$ cat src/rtl/pe_idx_dispatcher_if.sv
// -----------------------------------------------------------------------------
// pe_idx_dispatcher_if
//   Bundles every handshake and data signal around the PE index dispatcher:
//   the descriptor channel from instruction fetch, the index-word stream, the
//   write port into the AGU's ping-pong index buffer and the AGU control and
//   instruction fields.
//
//   master : dispatcher view (accepts descriptors and index words, drives the
//            index buffer write port, the swap/start pulses and AGU fields).
//   slave  : surrounding view (fetch path, index buffer and AGU).
// -----------------------------------------------------------------------------
interface pe_idx_dispatcher_if #(
    parameter int IDX_W      = 4,
    parameter int IDX_ADDR_W = 8
);
    // Descriptor channel
    logic                  ins_valid;
    logic                  ins_ready;
    logic [2:0]            ins_mode;
    logic [7:0]            ins_idx_cnt;
    logic [7:0]            ins_trip_cnt;
    logic                  ins_is_new;
    logic [3:0]            ins_pad_code;
    logic                  ins_cut_y;

    // Index word stream
    logic [2*IDX_W-1:0]    idx_in_data;
    logic                  idx_in_valid;
    logic                  idx_in_ready;

    // Index buffer write port
    logic [2*IDX_W-1:0]    idx_wr_data;
    logic [IDX_ADDR_W-1:0] idx_wr_addr;
    logic                  idx_wr_en;

    // AGU control and instruction fields
    logic                  switch_idx_buf;
    logic                  agu_start;
    logic                  agu_done;
    logic [2:0]            agu_mode;
    logic [7:0]            agu_idx_cnt;
    logic [7:0]            agu_trip_cnt;
    logic                  agu_is_new;
    logic [3:0]            agu_pad_code;
    logic                  agu_cut_y;
    logic                  busy;

    modport master (
        input  ins_valid, ins_mode, ins_idx_cnt, ins_trip_cnt, ins_is_new,
               ins_pad_code, ins_cut_y, idx_in_data, idx_in_valid, agu_done,
        output ins_ready, idx_in_ready, idx_wr_data, idx_wr_addr, idx_wr_en,
               switch_idx_buf, agu_start, agu_mode, agu_idx_cnt, agu_trip_cnt,
               agu_is_new, agu_pad_code, agu_cut_y, busy
    );

    modport slave (
        output ins_valid, ins_mode, ins_idx_cnt, ins_trip_cnt, ins_is_new,
               ins_pad_code, ins_cut_y, idx_in_data, idx_in_valid, agu_done,
        input  ins_ready, idx_in_ready, idx_wr_data, idx_wr_addr, idx_wr_en,
               switch_idx_buf, agu_start, agu_mode, agu_idx_cnt, agu_trip_cnt,
               agu_is_new, agu_pad_code, agu_cut_y, busy
    );
endinterface

$ cat src/rtl/pe_idx_dispatcher.sv
// -----------------------------------------------------------------------------
// pe_idx_dispatcher
//   Producer side of the PE address-generation unit. Accepts one instruction
//   descriptor at a time, streams its index words into the write half of the
//   AGU's ping-pong index buffer, waits for the AGU to finish the previous
//   instruction, swaps the buffer halves and issues the new instruction.
//   Loading the next descriptor overlaps with AGU execution of the current one.
//
// Ports:
//   clk  - clock
//   rst  - synchronous, active-high reset
//   bus  - pe_idx_dispatcher_if.master:
//          ins_*          descriptor valid/ready handshake and fields
//          idx_in_*       index word valid/ready stream
//          idx_wr_*       registered index buffer write (1-cycle latency)
//          switch_idx_buf one-cycle ping-pong swap pulse
//          agu_start      one-cycle instruction start pulse
//          agu_done       AGU idle/done level
//          agu_*          instruction fields, held until the next start
//          busy           dispatcher not idle or AGU still running
// -----------------------------------------------------------------------------
module pe_idx_dispatcher #(
    parameter int IDX_W      = 4,
    parameter int IDX_DEPTH  = 256,
    parameter int IDX_ADDR_W = 8
) (
    input  logic                clk,
    input  logic                rst,
    pe_idx_dispatcher_if.master bus
);

    typedef enum logic [2:0] {
        IDLE     = 3'd0,
        LOAD     = 3'd1,
        WAIT_AGU = 3'd2,
        SWITCH   = 3'd3,
        ISSUE    = 3'd4
    } state_t;

    state_t state;
    state_t state_next;

    logic ins_ready_c;
    logic idx_ready_c;
    logic ins_hs;
    logic idx_hs;
    logic last_word;

    // Shadow copy of the accepted descriptor
    logic [2:0] sh_mode;
    logic [7:0] sh_idx_cnt;
    logic [7:0] sh_trip_cnt;
    logic       sh_is_new;
    logic [3:0] sh_pad_code;
    logic       sh_cut_y;

    logic [7:0]            word_cnt;
    logic [IDX_ADDR_W-1:0] wr_addr;

    logic                  vld_p1;
    logic [IDX_ADDR_W-1:0] wr_addr_p1;
    logic [2*IDX_W-1:0]    wr_data_p1;
    logic                  switch_p1;
    logic                  start_p1;
    logic [2:0]            agu_mode_p1;
    logic [7:0]            agu_idx_cnt_p1;
    logic [7:0]            agu_trip_cnt_p1;
    logic                  agu_is_new_p1;
    logic [3:0]            agu_pad_code_p1;
    logic                  agu_cut_y_p1;

    // Readiness is masked by rst so nothing is accepted while reset is held.
    assign ins_ready_c = (state == IDLE) & ~rst;
    assign idx_ready_c = (state == LOAD) & ~rst;
    assign ins_hs      = bus.ins_valid & ins_ready_c;
    assign idx_hs      = bus.idx_in_valid & idx_ready_c;
    assign last_word   = (word_cnt == (sh_idx_cnt - 8'd1));

    always_ff @(posedge clk) begin
        if (rst) begin
            state <= IDLE;
        end else begin
            state <= state_next;
        end
    end

    always_comb begin
        state_next = state;
        case (state)
            IDLE: begin
                if (ins_hs) begin
                    state_next = (bus.ins_idx_cnt != 8'd0) ? LOAD : WAIT_AGU;
                end
            end
            LOAD: begin
                if (idx_hs && last_word) begin
                    state_next = WAIT_AGU;
                end
            end
            WAIT_AGU: begin
                if (bus.agu_done) begin
                    state_next = SWITCH;
                end
            end
            SWITCH:  state_next = ISSUE;
            ISSUE:   state_next = IDLE;
            default: state_next = IDLE;
        endcase
    end

    // Word counter and write address restart with every new descriptor; the
    // address wraps so an oversized count overwrites from address 0.
    always_ff @(posedge clk) begin
        if (rst) begin
            word_cnt <= 8'd0;
            wr_addr  <= '0;
        end else if (ins_hs) begin
            word_cnt <= 8'd0;
            wr_addr  <= '0;
        end else if (idx_hs) begin
            word_cnt <= word_cnt + 8'd1;
            if (wr_addr == IDX_ADDR_W'(IDX_DEPTH - 1)) begin
                wr_addr <= '0;
            end else begin
                wr_addr <= wr_addr + 1'b1;
            end
        end
    end

    always_ff @(posedge clk) begin
        if (ins_hs) begin
            sh_mode     <= bus.ins_mode;
            sh_idx_cnt  <= bus.ins_idx_cnt;
            sh_trip_cnt <= bus.ins_trip_cnt;
            sh_is_new   <= bus.ins_is_new;
            sh_pad_code <= bus.ins_pad_code;
            sh_cut_y    <= bus.ins_cut_y;
        end
    end

    // ---- stage p1: registered buffer write and AGU outputs ----
    // Pulses are keyed off state_next so each one lines up with the cycle the
    // FSM sits in SWITCH / ISSUE.
    always_ff @(posedge clk) begin
        if (rst) begin
            vld_p1          <= 1'b0;
            wr_addr_p1      <= '0;
            wr_data_p1      <= '0;
            switch_p1       <= 1'b0;
            start_p1        <= 1'b0;
            agu_mode_p1     <= 3'd0;
            agu_idx_cnt_p1  <= 8'd0;
            agu_trip_cnt_p1 <= 8'd0;
            agu_is_new_p1   <= 1'b0;
            agu_pad_code_p1 <= 4'd0;
            agu_cut_y_p1    <= 1'b0;
        end else begin
            vld_p1 <= idx_hs;
            if (idx_hs) begin
                wr_addr_p1 <= wr_addr;
                wr_data_p1 <= bus.idx_in_data;
            end
            switch_p1 <= (state_next == SWITCH);
            start_p1  <= (state_next == ISSUE);
            if (state_next == ISSUE) begin
                agu_mode_p1     <= sh_mode;
                agu_idx_cnt_p1  <= sh_idx_cnt;
                agu_trip_cnt_p1 <= sh_trip_cnt;
                agu_is_new_p1   <= sh_is_new;
                agu_pad_code_p1 <= sh_pad_code;
                agu_cut_y_p1    <= sh_cut_y;
            end
        end
    end

    assign bus.ins_ready      = ins_ready_c;
    assign bus.idx_in_ready   = idx_ready_c;
    assign bus.idx_wr_en      = vld_p1;
    assign bus.idx_wr_addr    = wr_addr_p1;
    assign bus.idx_wr_data    = wr_data_p1;
    assign bus.switch_idx_buf = switch_p1;
    assign bus.agu_start      = start_p1;
    assign bus.agu_mode       = agu_mode_p1;
    assign bus.agu_idx_cnt    = agu_idx_cnt_p1;
    assign bus.agu_trip_cnt   = agu_trip_cnt_p1;
    assign bus.agu_is_new     = agu_is_new_p1;
    assign bus.agu_pad_code   = agu_pad_code_p1;
    assign bus.agu_cut_y      = agu_cut_y_p1;
    assign bus.busy           = (state != IDLE) | ~bus.agu_done;

endmodule

$ cat src/flat_wrapper.sv
// flat-port wrapper written by rule: the top's interface ports become plain ports
module pe_idx_dispatcher_flat 
#(
    parameter int IDX_W      = 4,
    parameter int IDX_DEPTH  = 256,
    parameter int IDX_ADDR_W = 8
)
  (clk, rst, bus_ins_valid, bus_ins_mode, bus_ins_idx_cnt, bus_ins_trip_cnt, bus_ins_is_new, bus_ins_pad_code, bus_ins_cut_y, bus_idx_in_data, bus_idx_in_valid, bus_agu_done, bus_ins_ready, bus_idx_in_ready, bus_idx_wr_data, bus_idx_wr_addr, bus_idx_wr_en, bus_switch_idx_buf, bus_agu_start, bus_agu_mode, bus_agu_idx_cnt, bus_agu_trip_cnt, bus_agu_is_new, bus_agu_pad_code, bus_agu_cut_y, bus_busy);
  pe_idx_dispatcher_if #(.IDX_W(IDX_W), .IDX_ADDR_W(IDX_ADDR_W)) bus_i ();
  input  logic clk;
  input  logic rst;
  input wire logic [$bits(bus_i.ins_valid)-1:0] bus_ins_valid;
  input wire logic [$bits(bus_i.ins_mode)-1:0] bus_ins_mode;
  input wire logic [$bits(bus_i.ins_idx_cnt)-1:0] bus_ins_idx_cnt;
  input wire logic [$bits(bus_i.ins_trip_cnt)-1:0] bus_ins_trip_cnt;
  input wire logic [$bits(bus_i.ins_is_new)-1:0] bus_ins_is_new;
  input wire logic [$bits(bus_i.ins_pad_code)-1:0] bus_ins_pad_code;
  input wire logic [$bits(bus_i.ins_cut_y)-1:0] bus_ins_cut_y;
  input wire logic [$bits(bus_i.idx_in_data)-1:0] bus_idx_in_data;
  input wire logic [$bits(bus_i.idx_in_valid)-1:0] bus_idx_in_valid;
  input wire logic [$bits(bus_i.agu_done)-1:0] bus_agu_done;
  output wire logic [$bits(bus_i.ins_ready)-1:0] bus_ins_ready;
  output wire logic [$bits(bus_i.idx_in_ready)-1:0] bus_idx_in_ready;
  output wire logic [$bits(bus_i.idx_wr_data)-1:0] bus_idx_wr_data;
  output wire logic [$bits(bus_i.idx_wr_addr)-1:0] bus_idx_wr_addr;
  output wire logic [$bits(bus_i.idx_wr_en)-1:0] bus_idx_wr_en;
  output wire logic [$bits(bus_i.switch_idx_buf)-1:0] bus_switch_idx_buf;
  output wire logic [$bits(bus_i.agu_start)-1:0] bus_agu_start;
  output wire logic [$bits(bus_i.agu_mode)-1:0] bus_agu_mode;
  output wire logic [$bits(bus_i.agu_idx_cnt)-1:0] bus_agu_idx_cnt;
  output wire logic [$bits(bus_i.agu_trip_cnt)-1:0] bus_agu_trip_cnt;
  output wire logic [$bits(bus_i.agu_is_new)-1:0] bus_agu_is_new;
  output wire logic [$bits(bus_i.agu_pad_code)-1:0] bus_agu_pad_code;
  output wire logic [$bits(bus_i.agu_cut_y)-1:0] bus_agu_cut_y;
  output wire logic [$bits(bus_i.busy)-1:0] bus_busy;
  assign bus_i.ins_valid = bus_ins_valid;
  assign bus_i.ins_mode = bus_ins_mode;
  assign bus_i.ins_idx_cnt = bus_ins_idx_cnt;
  assign bus_i.ins_trip_cnt = bus_ins_trip_cnt;
  assign bus_i.ins_is_new = bus_ins_is_new;
  assign bus_i.ins_pad_code = bus_ins_pad_code;
  assign bus_i.ins_cut_y = bus_ins_cut_y;
  assign bus_i.idx_in_data = bus_idx_in_data;
  assign bus_i.idx_in_valid = bus_idx_in_valid;
  assign bus_i.agu_done = bus_agu_done;
  assign bus_ins_ready = bus_i.ins_ready;
  assign bus_idx_in_ready = bus_i.idx_in_ready;
  assign bus_idx_wr_data = bus_i.idx_wr_data;
  assign bus_idx_wr_addr = bus_i.idx_wr_addr;
  assign bus_idx_wr_en = bus_i.idx_wr_en;
  assign bus_switch_idx_buf = bus_i.switch_idx_buf;
  assign bus_agu_start = bus_i.agu_start;
  assign bus_agu_mode = bus_i.agu_mode;
  assign bus_agu_idx_cnt = bus_i.agu_idx_cnt;
  assign bus_agu_trip_cnt = bus_i.agu_trip_cnt;
  assign bus_agu_is_new = bus_i.agu_is_new;
  assign bus_agu_pad_code = bus_i.agu_pad_code;
  assign bus_agu_cut_y = bus_i.agu_cut_y;
  assign bus_busy = bus_i.busy;
  pe_idx_dispatcher #(.IDX_W(IDX_W), .IDX_DEPTH(IDX_DEPTH), .IDX_ADDR_W(IDX_ADDR_W)) u_core (.clk(clk), .rst(rst), .bus(bus_i));
endmodule
$ cat config.mk
export PLATFORM = ihp-sg13g2
export DESIGN_NAME = pe_idx_dispatcher_flat
export DESIGN_NICKNAME = d
export VERILOG_FILES = /design/src/rtl/pe_idx_dispatcher_if.sv /design/src/rtl/pe_idx_dispatcher.sv /design/src/flat_wrapper.sv
export SDC_FILE = /design/constraint.sdc
export NUM_CORES = 1
export LEC_CHECK = 0
export ABC_AREA = 1
export BUFFER_PORTS_ARGS = -buffer_cell sg13g2_buf_2
export CAP_MARGIN = 10
export CORE_MARGIN = 20
export CORE_UTILIZATION = 45
export CTS_CLUSTER_DIAMETER = 200
export DETAILED_ROUTE_END_ITERATION = 6
export GPL_ROUTABILITY_DRIVEN = 0
export PLACE_DENSITY = 0.66
export SLEW_MARGIN = 20
export SYNTH_ARGS = -nofsm -noshare
export SYNTH_HDL_FRONTEND = slang
export SYNTH_SLANG_ARGS = --single-unit
$ cat constraint.sdc
create_clock -name clk -period 1.65 [get_ports clk]
set_input_delay 0.165 -clock clk [delete_from_list [all_inputs] [get_ports clk]]
set_output_delay 0.165 -clock clk [all_outputs]
set_load 0.005 [all_outputs]
==> impl_metrics.toml <==
[yosys]
avgSynthCellArea_sq_um = 16.7
synth-seq-cells = 87
synthCells = 420
yosysTopAreaCellShare = 0.606
ys_types = 24
netlist_area_sq_um = 7030
synth_ff_type = "dfrbpq_1"
synth_warnings = 1
yosys.area.top_type = "dfrbpq_1"
yosysSeqAreaShare = 0.606
yosys-top-cells-area = "dfrbpq_1 (61%), a21oi_1 (7.7%), o21ai_1 (6.2%)"

[cts]
insertion_delay_ns = 0.33
htree_levels = 4
cts_buffers = 17
cts_hold_buffers = 17
postCtsResizedCells = 0
cts_setup_buffers = 0
clock-root-buffer = "buf_4"
cts.clk_slew.worst_paths_ns = 0.03
cts.sinks = 87
cts_tree = "done"
cts_buffer_depth = 2

[place]
hpwl_um = 9850
place_area_sq_um = 8470
portBuffers = 84

[power]
p_per_area_nw_per_um2 = 507
power_switching_uw = 782
seqPwrFrac = 0.652
ir_drop_uv = 5120
p_leak_nw = 409
p_sw_frac = 0.166
comb_power_share = 0.076
internal_power_mw = 3.94
p_clk_frac = 0.272

[floorplan]
die_w_um = 165
io_pins = 85
start_util = 0.466
rows = 32
die_area_sq_um = 27200
core_sq_um = 15100
die_h_um = 165
tapCellCount = 0

[final_layout]
drive_above_1_share = 0.179
fin_nets = 680
fin_area_sq_um = 9310
antenna_cells = 0
multiInputGateArea_sq_um = 2270
n_fill_cell = 802
syn_to_final_growth_pct = 32.3
seq_area_sq_um = 4260

[sta]
slew_headroom = 0.898
finClkSkew_ns = 0.00416
setup_viol = 0
grt_setup_unrepaired = "no"
tightest_slew_ns = 0.255
finalCritPeriodShare = 0.804
final_hold_viol_count = 0
maxSlewViolCount = 0
fmax_mhz = 754
drv_fanout = 1
period_needed_ns = 1.33
finalSetupTns_ns = 0

[min_path]
hold_class = "primary input to register"
holdPathStages = 3
holdPathEnd = "u_core.sh_trip_cnt[6]"
hp-start = "bus_ins_trip_cnt[6]"

[drt]
ant_nets = 0
wl_metal3_um = 5840
drcViolationCount = 0
metal4WireLength_um = 67
routed.top_layer = "Metal4"
viasPerCell = 4.84
vias = 3138
drtPass1Iterations = 4
wire_per_inst_um = 19.4
drt-initial-drc-count = 68
metal2Wirelength_um = 6710
wl_um = 12600

[setup_path]
cp_max_fo = 8
r2r_setup_slack_ns = 0.32
path_buf_inv = 3
crit_path_max_incr_delay_ns = 0.19
worst_ep_required_time_ns = 1.86
start_kind = "register"
critPathSlowestCell = "dfrbpq_1"
end_kind = "register"
reg2reg_to = "u_core.sh_mode[0]"
crit_chain = "nor2_2 > nand2_1 > nor2_1 > nand2_1 > buf_1 > buf_1 > buf_1 > nor2_1 > a21oi_1"
r2r_start = "u_core.state[2]"
crit_family = "simple AND/OR/NAND/NOR gates"
critical_path_arrival_ns = 1.54
reg2reg_depth = 9
cpMostUsedCell = "buf_1"
path_class = "register to register"

[grt]
grt_pass1_wl_um = 20000
grt_start_max_net_pins = 17
antenna_found_initial = 0
grt_use_total = 0.0648
grt_pass1_vias = 3321
grt-ovfl-total = 0

[status]
outcome = "finished with violations"
violations = "fanout limit"

[flow_run]
maxCapViolCount = 0
==> flip-flops by register name, summed over array words and instances, names as in the netlist, 3 cells and up <==
signal,flops
u_core.bus.agu_idx_cnt,8
u_core.bus.agu_mode,3
u_core.bus.agu_pad_code,4
u_core.bus.agu_trip_cnt,8
u_core.bus.idx_wr_addr,8
u_core.bus.idx_wr_data,8
u_core.sh_idx_cnt,8
u_core.sh_mode,3
u_core.sh_pad_code,4
u_core.sh_trip_cnt,8
u_core.state,3
u_core.word_cnt,8
u_core.wr_addr,8
==> per-stage QoR <==
step / cells / hold slack (ns) / power (mW) / utilization / setup WS (ns)
final: 649 / 0.0159 / 4.72 / 0.616 / 0.323
after global routing: 649 / 0.000728 / 4.91 / 0.616 / 0.158
after CTS: 642 / 0.00268 / 4.76 / 0.609 / 0.310
after detailed placement: 599 / 0.279 / 3.43 / 0.561 / 0.324
after global placement: 599 / 0.275 / 3.42 / 0.561 / 0.361
after floorplan: 506 / 0.218 / 3.31 / - / 0.659
==> worst register-to-register path, stage by stage (launching register included) <==
cell and delay [ns]:
dfrbpq_1 0.19, nor2_2 0.09, nand2_1 0.06, nor2_1 0.09, nand2_1 0.16, buf_1 0.17, buf_1 0.15, buf_1 0.16
nor2_1 0.08, a21oi_1 0.05
==> layer usage <==
metal	global-route usage	vias to the layer above
Metal1	-	1797
Metal2	0.153	1325
Metal3	0.110	16
Metal4	0	0
Metal5	0	-
==> cell type report <==
| cell class | instances | area share |
|---|---|---|
| flip-flops and latches | 87 | 0.458 |
| repair buffers | 135 | 0.145 |
| tie cells | 87 | 0.0678 |
| inverters | 63 | 0.0374 |
| clock inverters | 9 | 0.00526 |
| clock buffers | 17 | 0.0421 |
| multi-input cells | 251 | 0.244 |
==> how the worst max path moves through the flow <==
stage | endpoint | start | cells past startpoint
finish | u_core.sh_mode[0] | u_core.state[2] | 9
floorplan | u_core.wr_addr[5] | u_core.state[2] | 10
global route | u_core.sh_mode[0] | u_core.state[2] | 9
detailed placement | u_core.sh_mode[0] | u_core.state[2] | 9
global placement | u_core.word_cnt[5] | rst | 11
CTS | u_core.sh_mode[0] | u_core.state[2] | 9
==> cell usage after synthesis, drive strengths merged, types with 4 or more instances <==
cell    count
dfrbpq     87
inv        63
a21oi      60
nand2      51
o21ai      48
nor2       45
buf        18
nor3       13
nand3       8
xnor2       7
mux2        5
nor4        4
==> cells by family after synthesis <==
kind of cell              synth area share
and+or+nand+nor                      0.150
buffers and inverters               0.0699
xor gates and xnor gates            0.0206
DFF                                  0.606
AOI/OAI and AO/OA                    0.139
muxes                               0.0129
other                              0.00103
==> power groups by stage <==
stage	Clock [mW]	Combinational [mW]	Sequential, mW
global route	1.41	0.408	3.09
detailed placement	0	0.320	3.11
finish	1.28	0.356	3.08
floorplan	0	0.219	3.09
CTS	1.33	0.346	3.08
global placement	0	0.312	3.11
==> placed cells by master (no fill, tap or decap), types with 8 or more instances in the layout <==
cell | Yosys | final
nand2_1 | 48 | 48
nand3_1 | 8 | 8
inv_1 | 60 | 69
dfrbpq_1 | 87 | 87
nor3_1 | 13 | 13
dlygate4sd3_1 | 0 | 24
buf_1 | 11 | 26
buf_8 | 0 | 16
nor2_1 | 40 | 40
o21ai_1 | 48 | 48
buf_2 | 7 | 85
a21oi_1 | 60 | 60
tiehi | 1 | 87
Note: power is estimated with default switching activity, not from simulation.
